## src/rtl/pixel_write_arbiter.sv

```systemverilog
// pixel_write_arbiter: owns the single write port of the 1-bit pixel frame
// memory. Two plot requesters share it round-robin, and a clear sweep can
// blank the plot region. No traffic is issued until the memory reports that
// its own initialisation has completed.
module pixel_write_arbiter #(
  parameter int PLOT_W = 480,
  parameter int PLOT_H = 480
) (
  input  logic        clk,
  input  logic        resetn,
  input  logic        mem_ready,
  input  logic        req0_valid,
  input  logic [8:0]  req0_x,
  input  logic [8:0]  req0_y,
  input  logic        req0_color,
  output logic        req0_ready,
  input  logic        req1_valid,
  input  logic [8:0]  req1_x,
  input  logic [8:0]  req1_y,
  input  logic        req1_color,
  output logic        req1_ready,
  input  logic        clear_req,
  output logic        clear_busy,
  output logic        clear_done,
  output logic [8:0]  wr_x,
  output logic [8:0]  wr_y,
  output logic        wr_color,
  output logic        wr_en,
  output logic [15:0] drop_count
);

  typedef enum logic [1:0] {WAIT_MEM, SERVE, CLEAR} state_t;

  state_t      state_q, state_d;
  logic        pend_q, pend_d;
  logic        busy_q, busy_d;
  logic        done_q, done_d;
  logic        last_q, last_d;      // 1: requester 1 was granted last
  logic [8:0]  clr_x_q, clr_x_d;
  logic [8:0]  clr_y_q, clr_y_d;
  logic [8:0]  wr_x_q, wr_x_d;
  logic [8:0]  wr_y_q, wr_y_d;
  logic        wr_color_q, wr_color_d;
  logic        wr_en_q, wr_en_d;
  logic [15:0] drop_q, drop_d;

  logic        can_acc;
  logic        grant1;
  logic [8:0]  sel_x;
  logic [8:0]  sel_y;
  logic        sel_c;
  logic        in_range;

  // Next-state, grant selection and write-port outputs
  always_comb begin
    state_d    = state_q;
    pend_d     = pend_q;
    busy_d     = busy_q;
    done_d     = 1'b0;
    last_d     = last_q;
    clr_x_d    = clr_x_q;
    clr_y_d    = clr_y_q;
    wr_x_d     = wr_x_q;
    wr_y_d     = wr_y_q;
    wr_color_d = wr_color_q;
    wr_en_d    = 1'b0;
    drop_d     = drop_q;
    req0_ready = 1'b0;
    req1_ready = 1'b0;

    // Requester 1 wins when alone, or when both ask and requester 0 went last.
    grant1   = req1_valid && (!req0_valid || !last_q);
    sel_x    = grant1 ? req1_x : req0_x;
    sel_y    = grant1 ? req1_y : req0_y;
    sel_c    = grant1 ? req1_color : req0_color;
    in_range = ({1'b0, sel_x} < 10'(PLOT_W)) && ({1'b0, sel_y} < 10'(PLOT_H));
    // busy_q still high in SERVE means this is the clear_done cycle: hold off.
    can_acc  = (state_q == SERVE) && mem_ready && !clear_req && !pend_q && !busy_q;

    unique case (state_q)
      WAIT_MEM: begin
        if (clear_req) pend_d = 1'b1;
        busy_d  = pend_q || clear_req;
        clr_x_d = '0;
        clr_y_d = '0;
        if (mem_ready) state_d = (pend_q || clear_req) ? CLEAR : SERVE;
      end
      SERVE: begin
        busy_d  = 1'b0;
        clr_x_d = '0;
        clr_y_d = '0;
        if (!mem_ready) begin
          state_d = WAIT_MEM;
          pend_d  = clear_req;
          busy_d  = clear_req;
        end else if (clear_req) begin
          state_d = CLEAR;
          busy_d  = 1'b1;
        end else if (can_acc && (req0_valid || req1_valid)) begin
          req0_ready = !grant1;
          req1_ready = grant1;
          last_d     = grant1;
          if (in_range) begin
            wr_en_d    = 1'b1;
            wr_x_d     = sel_x;
            wr_y_d     = sel_y;
            wr_color_d = sel_c;
          end else if (drop_q != 16'hFFFF) begin
            drop_d = drop_q + 16'd1;
          end
        end
      end
      CLEAR: begin
        if (!mem_ready) begin
          // The memory's own init blanks the frame, so the sweep is dropped.
          state_d = WAIT_MEM;
          pend_d  = 1'b0;
          busy_d  = 1'b0;
        end else begin
          wr_en_d    = 1'b1;
          wr_x_d     = clr_x_q;
          wr_y_d     = clr_y_q;
          wr_color_d = 1'b0;
          busy_d     = 1'b1;
          if ((clr_x_q == 9'(PLOT_W - 1)) && (clr_y_q == 9'(PLOT_H - 1))) begin
            done_d  = 1'b1;
            state_d = SERVE;
            pend_d  = 1'b0;
          end else if (clr_x_q == 9'(PLOT_W - 1)) begin
            clr_x_d = '0;
            clr_y_d = clr_y_q + 9'd1;
          end else begin
            clr_x_d = clr_x_q + 9'd1;
          end
        end
      end
      default: state_d = WAIT_MEM;
    endcase
  end

  // State and registered write-port outputs, cleared asynchronously
  always_ff @(posedge clk or negedge resetn) begin
    if (!resetn) begin
      state_q    <= WAIT_MEM;
      pend_q     <= 1'b0;
      busy_q     <= 1'b0;
      done_q     <= 1'b0;
      last_q     <= 1'b1;
      clr_x_q    <= '0;
      clr_y_q    <= '0;
      wr_x_q     <= '0;
      wr_y_q     <= '0;
      wr_color_q <= 1'b0;
      wr_en_q    <= 1'b0;
      drop_q     <= '0;
    end else begin
      state_q    <= state_d;
      pend_q     <= pend_d;
      busy_q     <= busy_d;
      done_q     <= done_d;
      last_q     <= last_d;
      clr_x_q    <= clr_x_d;
      clr_y_q    <= clr_y_d;
      wr_x_q     <= wr_x_d;
      wr_y_q     <= wr_y_d;
      wr_color_q <= wr_color_d;
      wr_en_q    <= wr_en_d;
      drop_q     <= drop_d;
    end
  end

  assign clear_busy = busy_q;
  assign clear_done = done_q;
  assign wr_x       = wr_x_q;
  assign wr_y       = wr_y_q;
  assign wr_color   = wr_color_q;
  assign wr_en      = wr_en_q;
  assign drop_count = drop_q;

endmodule

```

## config.mk

```make
export PLATFORM = asap7
export DESIGN_NAME = pixel_write_arbiter
export DESIGN_NICKNAME = d
export VERILOG_FILES = /design/src/rtl/pixel_write_arbiter.sv
export SDC_FILE = /design/constraint.sdc
export NUM_CORES = 1
export LEC_CHECK = 0
export ABC_CLOCK_PERIOD_IN_PS = 430
export BUFFER_PORTS_ARGS = -buffer_cell BUFx2_ASAP7_75t_R
export CAP_MARGIN = 20
export CORE_ASPECT_RATIO = 1.5
export CORE_MARGIN = 1.2
export CORE_UTILIZATION = 43
export CORNER = TC
export CTS_BUF_LIST = BUFx4_ASAP7_75t_R
export CTS_CLUSTER_SIZE = 40
export DETAILED_ROUTE_END_ITERATION = 10
export PLACE_DENSITY = 0.66
export SYNTH_ARGS = -nofsm -noshare
export SYNTH_HDL_FRONTEND = slang
export SYNTH_SLANG_ARGS = --single-unit
```

## constraint.sdc

```tcl
# times in ps, capacitances in fF
create_clock -name clk -period 430 [get_ports clk]
set_input_delay 21.5 -clock clk [delete_from_list [all_inputs] [get_ports clk]]
set_output_delay 21.5 -clock clk [all_outputs]
set_load 3 [all_outputs]
```

==> results of run 1 <==
## layout make-up
cell class	count	area (um^2)
Fill cell	671	54.06
Tap cell	98	2.858
Timing Repair Buffer	91	6.721
Clock inverter	6	0.4082
Tie cell	60	2.624
Multi-Input combinational cell	222	24.57
Sequential cell	60	22.74
Inverter	68	2.974
Clock buffer	9	0.9185
## worst paths after layout
| path | from | to | slack (ps) |
|---|---|---|---|
| min in group asynchronous | resetn | drop_count[3] | 4 |
| worst min register to register | wr_x[5] | wr_x[5] | 56 |
| worst max-delay path | clr_x_q[0] | clr_y_q[8] | 60 |
| worst min-delay path | mem_ready | state_q[0] | 3 |
| max in group asynchronous | resetn | drop_count[15] | 312 |
| worst max register to register | clr_x_q[0] | clr_y_q[8] | 60 |
## kinds of logic after synthesis
logic type      Yosys count
flops                    60
xor+xnor                 17
simple gates            120
other cells               1
compound gates           85
buf+inv                  89
## flip-flops by register name, indices dropped and copies added, names as in the netlist
signal,cells
clear_busy,1
clear_done,1
clr_x_q,9
clr_y_q,9
drop_count,16
last_q,1
pend_q,1
state_q,2
wr_color,1
wr_en,1
wr_x,9
wr_y,9
## repair_timing
action,CTS,global route
endpoints found under the hold margin,39,0
hold buffers,2,0
gates resized for setup,0,0
setup buffers,0,0
## where the power goes
part	switching (uW)	internal (uW)
clock	61.4	42.0
sequential	30.9	165
combinational	121	87.6
## through the flow
step           util [%]  power (uW)  hold WS (ps)  instance area [um^2]  setup WS [ps]
5_1_grt           54.14       529.2         1.946                 63.82          52.85
2_1_floorplan         -       353.0        -5.168                 54.46          79.92
3_3_place_gp      52.89       406.6         53.43                 62.34          69.31
4_1_cts           54.14       510.3         2.335                 63.82          61.39
6_report          54.14       508.0         3.363                 63.82          60.04
3_5_place_dp      52.89       408.9         54.35                 62.34          64.90
## synthesized netlist by cell type, types with 7 or more instances
cell type / instances
NOR2x1: 7
AND3x1: 13
INVx1: 68
OAI21x1: 27
NAND2x1: 32
DFFASRHQNx1: 60
BUFx2: 20
OR4x1: 11
OR5x1: 9
OA211x2: 20
AO221x1: 19
OR3x1: 22
OR2x2: 8
XNOR2x2: 14
## cells in the final DEF, fill, tap and decap left out, types with 9 or more instances in the layout
cell type / count
INVx1: 68
OR4x1: 11
NAND2x1: 32
AND3x1: 13
OA211x2: 20
BUFx4: 9
BUFx2: 85
OR3x1: 22
OAI21x1: 27
AO221x1: 19
TIEHIx1: 60
XNOR2x2: 14
DFFASRHQNx1: 60
OR5x1: 9
## worst max-delay path: cells and delay by family (launching register included)
kind / cells / cell delay, ps
xor gates and xnor gates: 1 / 15
DFF: 1 / 78
and+or+nand+nor: 5 / 258
## metal layers
metal,wire [um],GRT usage (%)
M2,373,15.69
M3,571,16.32
M4,107,2.516
M5,69,3.534
M6,0,0
M7,0,0
==> flow_summary.json, run 1 <==
{
  "status": "completed",
  "slew_viol_final": 0,
  "wl_per_cell_um": 1.826,
  "ys_ff_latch": 60,
  "cp_slowest_stage_delay_ps": 78,
  "coreArea_um2": 117.9,
  "clkTransAtPathRegs_ps": 20,
  "cts_buffers": 9,
  "via_count": 3971,
  "worst_pin_slew_ps": 181.1,
  "critPathLaunchType": "flop",
  "place_inst": 597,
  "grt_max_degree": 41,
  "cts_sinks": 60,
  "synthAdderAreaFrac_pct": 0,
  "worstPathCellList": "OR5x1 -> OR5x1 -> OR4x1 -> OR3x1 -> XNOR2x1 -> AND2x4",
  "syn2layout_area_growth_pct": 23.02,
  "totalWireLength_mm": 1.121,
  "grt_pass1_wl_mm": 1.790,
  "h-tree-depth": 3,
  "pin_count": 84,
  "place.detailed.hpwl_um": 891.9,
  "skew_ps": 3.619,
  "synth_warnings": 1,
  "die_area_um2": 180.2,
  "post-route-period-util_pct": 86.04,
  "clock_path_buffers": 2,
  "initial_core_util_pct": 44.01,
  "worstRegToRegCells": 6,
  "die_w_um": 11.37,
  "fmax_mhz": 2703,
  "slew_headroom_pct": 43.41,
  "synth_cells": 372,
  "synth_compound_area_share_pct": 20.12,
  "final_net_count": 556,
  "tritoncts": "built",
  "grt_pass1_vias": 3776,
  "num_rows": 49,
  "min_path_type": "in2reg",
  "leakage_uw": 0.04298,
  "ys.flop_type": "DFFASRHQNx1",
  "hold_path_depth": 3,
  "via_per_inst": 6.467,
  "crit_slowest_cell": "DFFASRHQNx1",
  "critPathRequiredTime_ps": 475,
  "drc": 0,
  "n_antenna_cell": 0,
  "crit_path_frequent_cell": "OR5x1",
  "clk_latency_ps": 62,
  "die_h_um": 15.85,
  "synthArstFlopShare_pct": 100.0,
  "drive_above_1_share_pct": 31.78,
  "fin_setup_tns_ps": 0,
  "maxCapViolCount": 0,
  "path_max_fanout": 8,
  "synth_comb_area_leader": "simple AND/OR/NAND/NOR gates",
  "setup_viol": 0,
  "critical_path_arrival_ps": 415,
  "rsz0062_at_grt": "false",
  "drtIter0Drc": 110,
  "vdd_drop_max_uv": 1957,
  "synth_top_area_cell": "DFFASRHQNx1",
  "ant_nets": 0,
  "grtUsageTotal_pct": 7.810,
  "synthesis.area_um2": 51.88,
  "netlist.area_leader.share_pct": 43.84,
  "finalHoldViolations": 0,
  "dr.pass1.iters": 4,
  "portBuffers": 83,
  "crit_type": "reg2reg",
  "crit_path_end_kind": "flop",
  "syn_area_per_cell_um2": 0.1395,
  "gp_congestion": 0.5412,
  "synth-xor-area-share_pct": 5.284,
  "ys_seq_area_share_pct": 43.84,
  "netlist_top_cells_area": "DFFASRHQNx1, OAI21x1, INVx1",
  "clockRootBuffer": "BUFx4",
  "power_density_nw_per_um2": 7960,
  "synth.distinct_cells": 29,
  "overflow": 0,
  "fin_crit_ps": 370.0,
  "synth-simple-area-share_pct": 21.95,
  "layout.cells.non_filler": 614
}
Note: power is estimated with default switching activity, not from simulation.
==> run 2: changes to the inputs <==
BUFFER_PORTS_ARGS = -buffer_cell BUFx4_ASAP7_75t_R   (was -buffer_cell BUFx2_ASAP7_75t_R)
==> flow_summary.json, run 2 (synthesis gave the netlist of run 1 again) <==
{
  "drc": 0,
  "overflow": 0,
  "crit_type": "reg2reg",
  "critPathRequiredTime_ps": 474,
  "fin_crit_ps": 371.9,
  "worstRegToRegCells": 6,
  "final_net_count": 556,
  "post-route-period-util_pct": 86.49,
  "grt_pass1_vias": 3770,
  "fin_setup_tns_ps": 0,
  "dr.pass1.iters": 4,
  "layout.cells.non_filler": 615,
  "worst_slack_ps": 58.07,
  "crit_end": "clr_y_q[8]",
  "clk_latency_ps": 63,
  "power_density_nw_per_um2": 8035,
  "tritoncts": "built",
  "gp_congestion": 0.5530,
  "die_area_um2": 180.2,
  "slew_viol_final": 0,
  "min_path_type": "in2reg",
  "vdd_drop_max_uv": 2141,
  "totalWireLength_mm": 1.133,
  "layout_commonest_cell": "BUFx4",
  "leakage_uw": 0.04833,
  "rsz0062_at_grt": "false",
  "cts_resized": 0,
  "skew_ps": 3.881,
  "largest_reg_flops": 16,
  "hold_path_depth": 3,
  "postCtsSetupRepairBufs": 0,
  "setup_viol": 0,
  "critPathLaunchType": "flop",
  "fmax_mhz": 2689,
  "finalHoldViolations": 0,
  "power_uw": 532.8,
  "portBuffers": 83,
  "holdBufCountCts": 2,
  "die_w_um": 11.37,
  "clock_path_buffers": 2,
  "crit_path_end_kind": "flop",
  "maxCapViolCount": 0,
  "via_count": 3999,
  "pin_count": 84,
  "status": "completed",
  "clockRootBuffer": "BUFx4",
  "grt_pass1_wl_mm": 1.796,
  "grtUsageTotal_pct": 7.856,
  "clkTransAtPathRegs_ps": 20,
  "place_inst": 596,
  "place_ws_ps": 63.59,
  "r2r-end": "clr_y_q[8]",
  "cts_buffers": 9,
  "worst_pin_slew_ps": 156.2,
  "slew_headroom_pct": 51.18,
  "num_rows": 49,
  "r2r-start": "clr_x_q[0]",
  "critical_path_arrival_ps": 416,
  "drive_above_1_share_pct": 31.91,
  "ant_nets": 0,
  "die_h_um": 15.85,
  "syn2layout_area_growth_pct": 27.82,
  "path_max_fanout": 8,
  "h-tree-depth": 3,
  "initial_core_util_pct": 44.01,
  "coreArea_um2": 117.9,
  "n_antenna_cell": 0,
  "mostFrequentLayoutCells": "BUFx4, INVx1, DFFASRHQNx1, TIEHIx1, NAND2x1",
  "reg2reg_slack_ps": 58,
  "grt_max_degree": 61,
  "place.detailed.hpwl_um": 897.5,
  "startpoint": "clr_x_q[0]",
  "via_per_inst": 6.502,
  "wl_per_cell_um": 1.842,
  "drtIter0Drc": 101,
  "cts_sinks": 60
}
-- run 2: cell type report --
| class | count | area (um^2) |
|---|---|---|
| clock inverter | 6 | 0.3937 |
| clock buffer | 10 | 1.021 |
| fill | 648 | 51.57 |
| multi-input combinational | 222 | 24.57 |
| tie | 60 | 2.624 |
| sequential | 60 | 22.74 |
| timing repair buffer | 91 | 9.127 |
| inverter | 68 | 2.974 |
| tap | 98 | 2.858 |
-- run 2: where the power goes --
| group | switching (uW) | total [uW] | internal [uW] |
|---|---|---|---|
| combinational | 121 | 229 | 108 |
| clock | 61.6 | 108 | 46.0 |
| sequential | 30.8 | 196 | 165 |
| total | 214 | 533 | 319 |
-- run 2: worst max-delay path, cell delays in order, from the launching register on --
cell,delay [ps]
DFFASRHQNx1,78
OR5x1,74
OR5x1,70
OR4x1,56
OR3x1,38
XNOR2x1,15
AND2x4,21
-- run 2: layer usage --
metal | track usage, % | wire [um] | vias up
M7 | 0 | 0 | -
M6 | 0 | 0 | 0
M5 | 3.899 | 78 | 0
M4 | 2.242 | 102 | 66
M3 | 16.23 | 576 | 233
M2 | 15.95 | 375 | 2201
M1 | - | - | 1499
-- run 2: worst min-delay path by stage --
stage | from | end
final | mem_ready | state_q[0]
after global routing | mem_ready | state_q[0]
after CTS | resetn | drop_count[2]
after detailed placement | resetn | drop_count[2]
after global placement | resetn | drop_count[4]
after floorplan | resetn | last_q
-- run 2: stage by stage --
step	utilization, %	hold WS (ps)	area (um^2)
floorplan	-	-5.168	54.46
global placement	54.87	55.93	64.68
detailed placement	54.87	53.98	64.68
CTS	56.19	0.1733	66.24
global route	56.25	5.910	66.31
finish	56.25	7.970	66.31
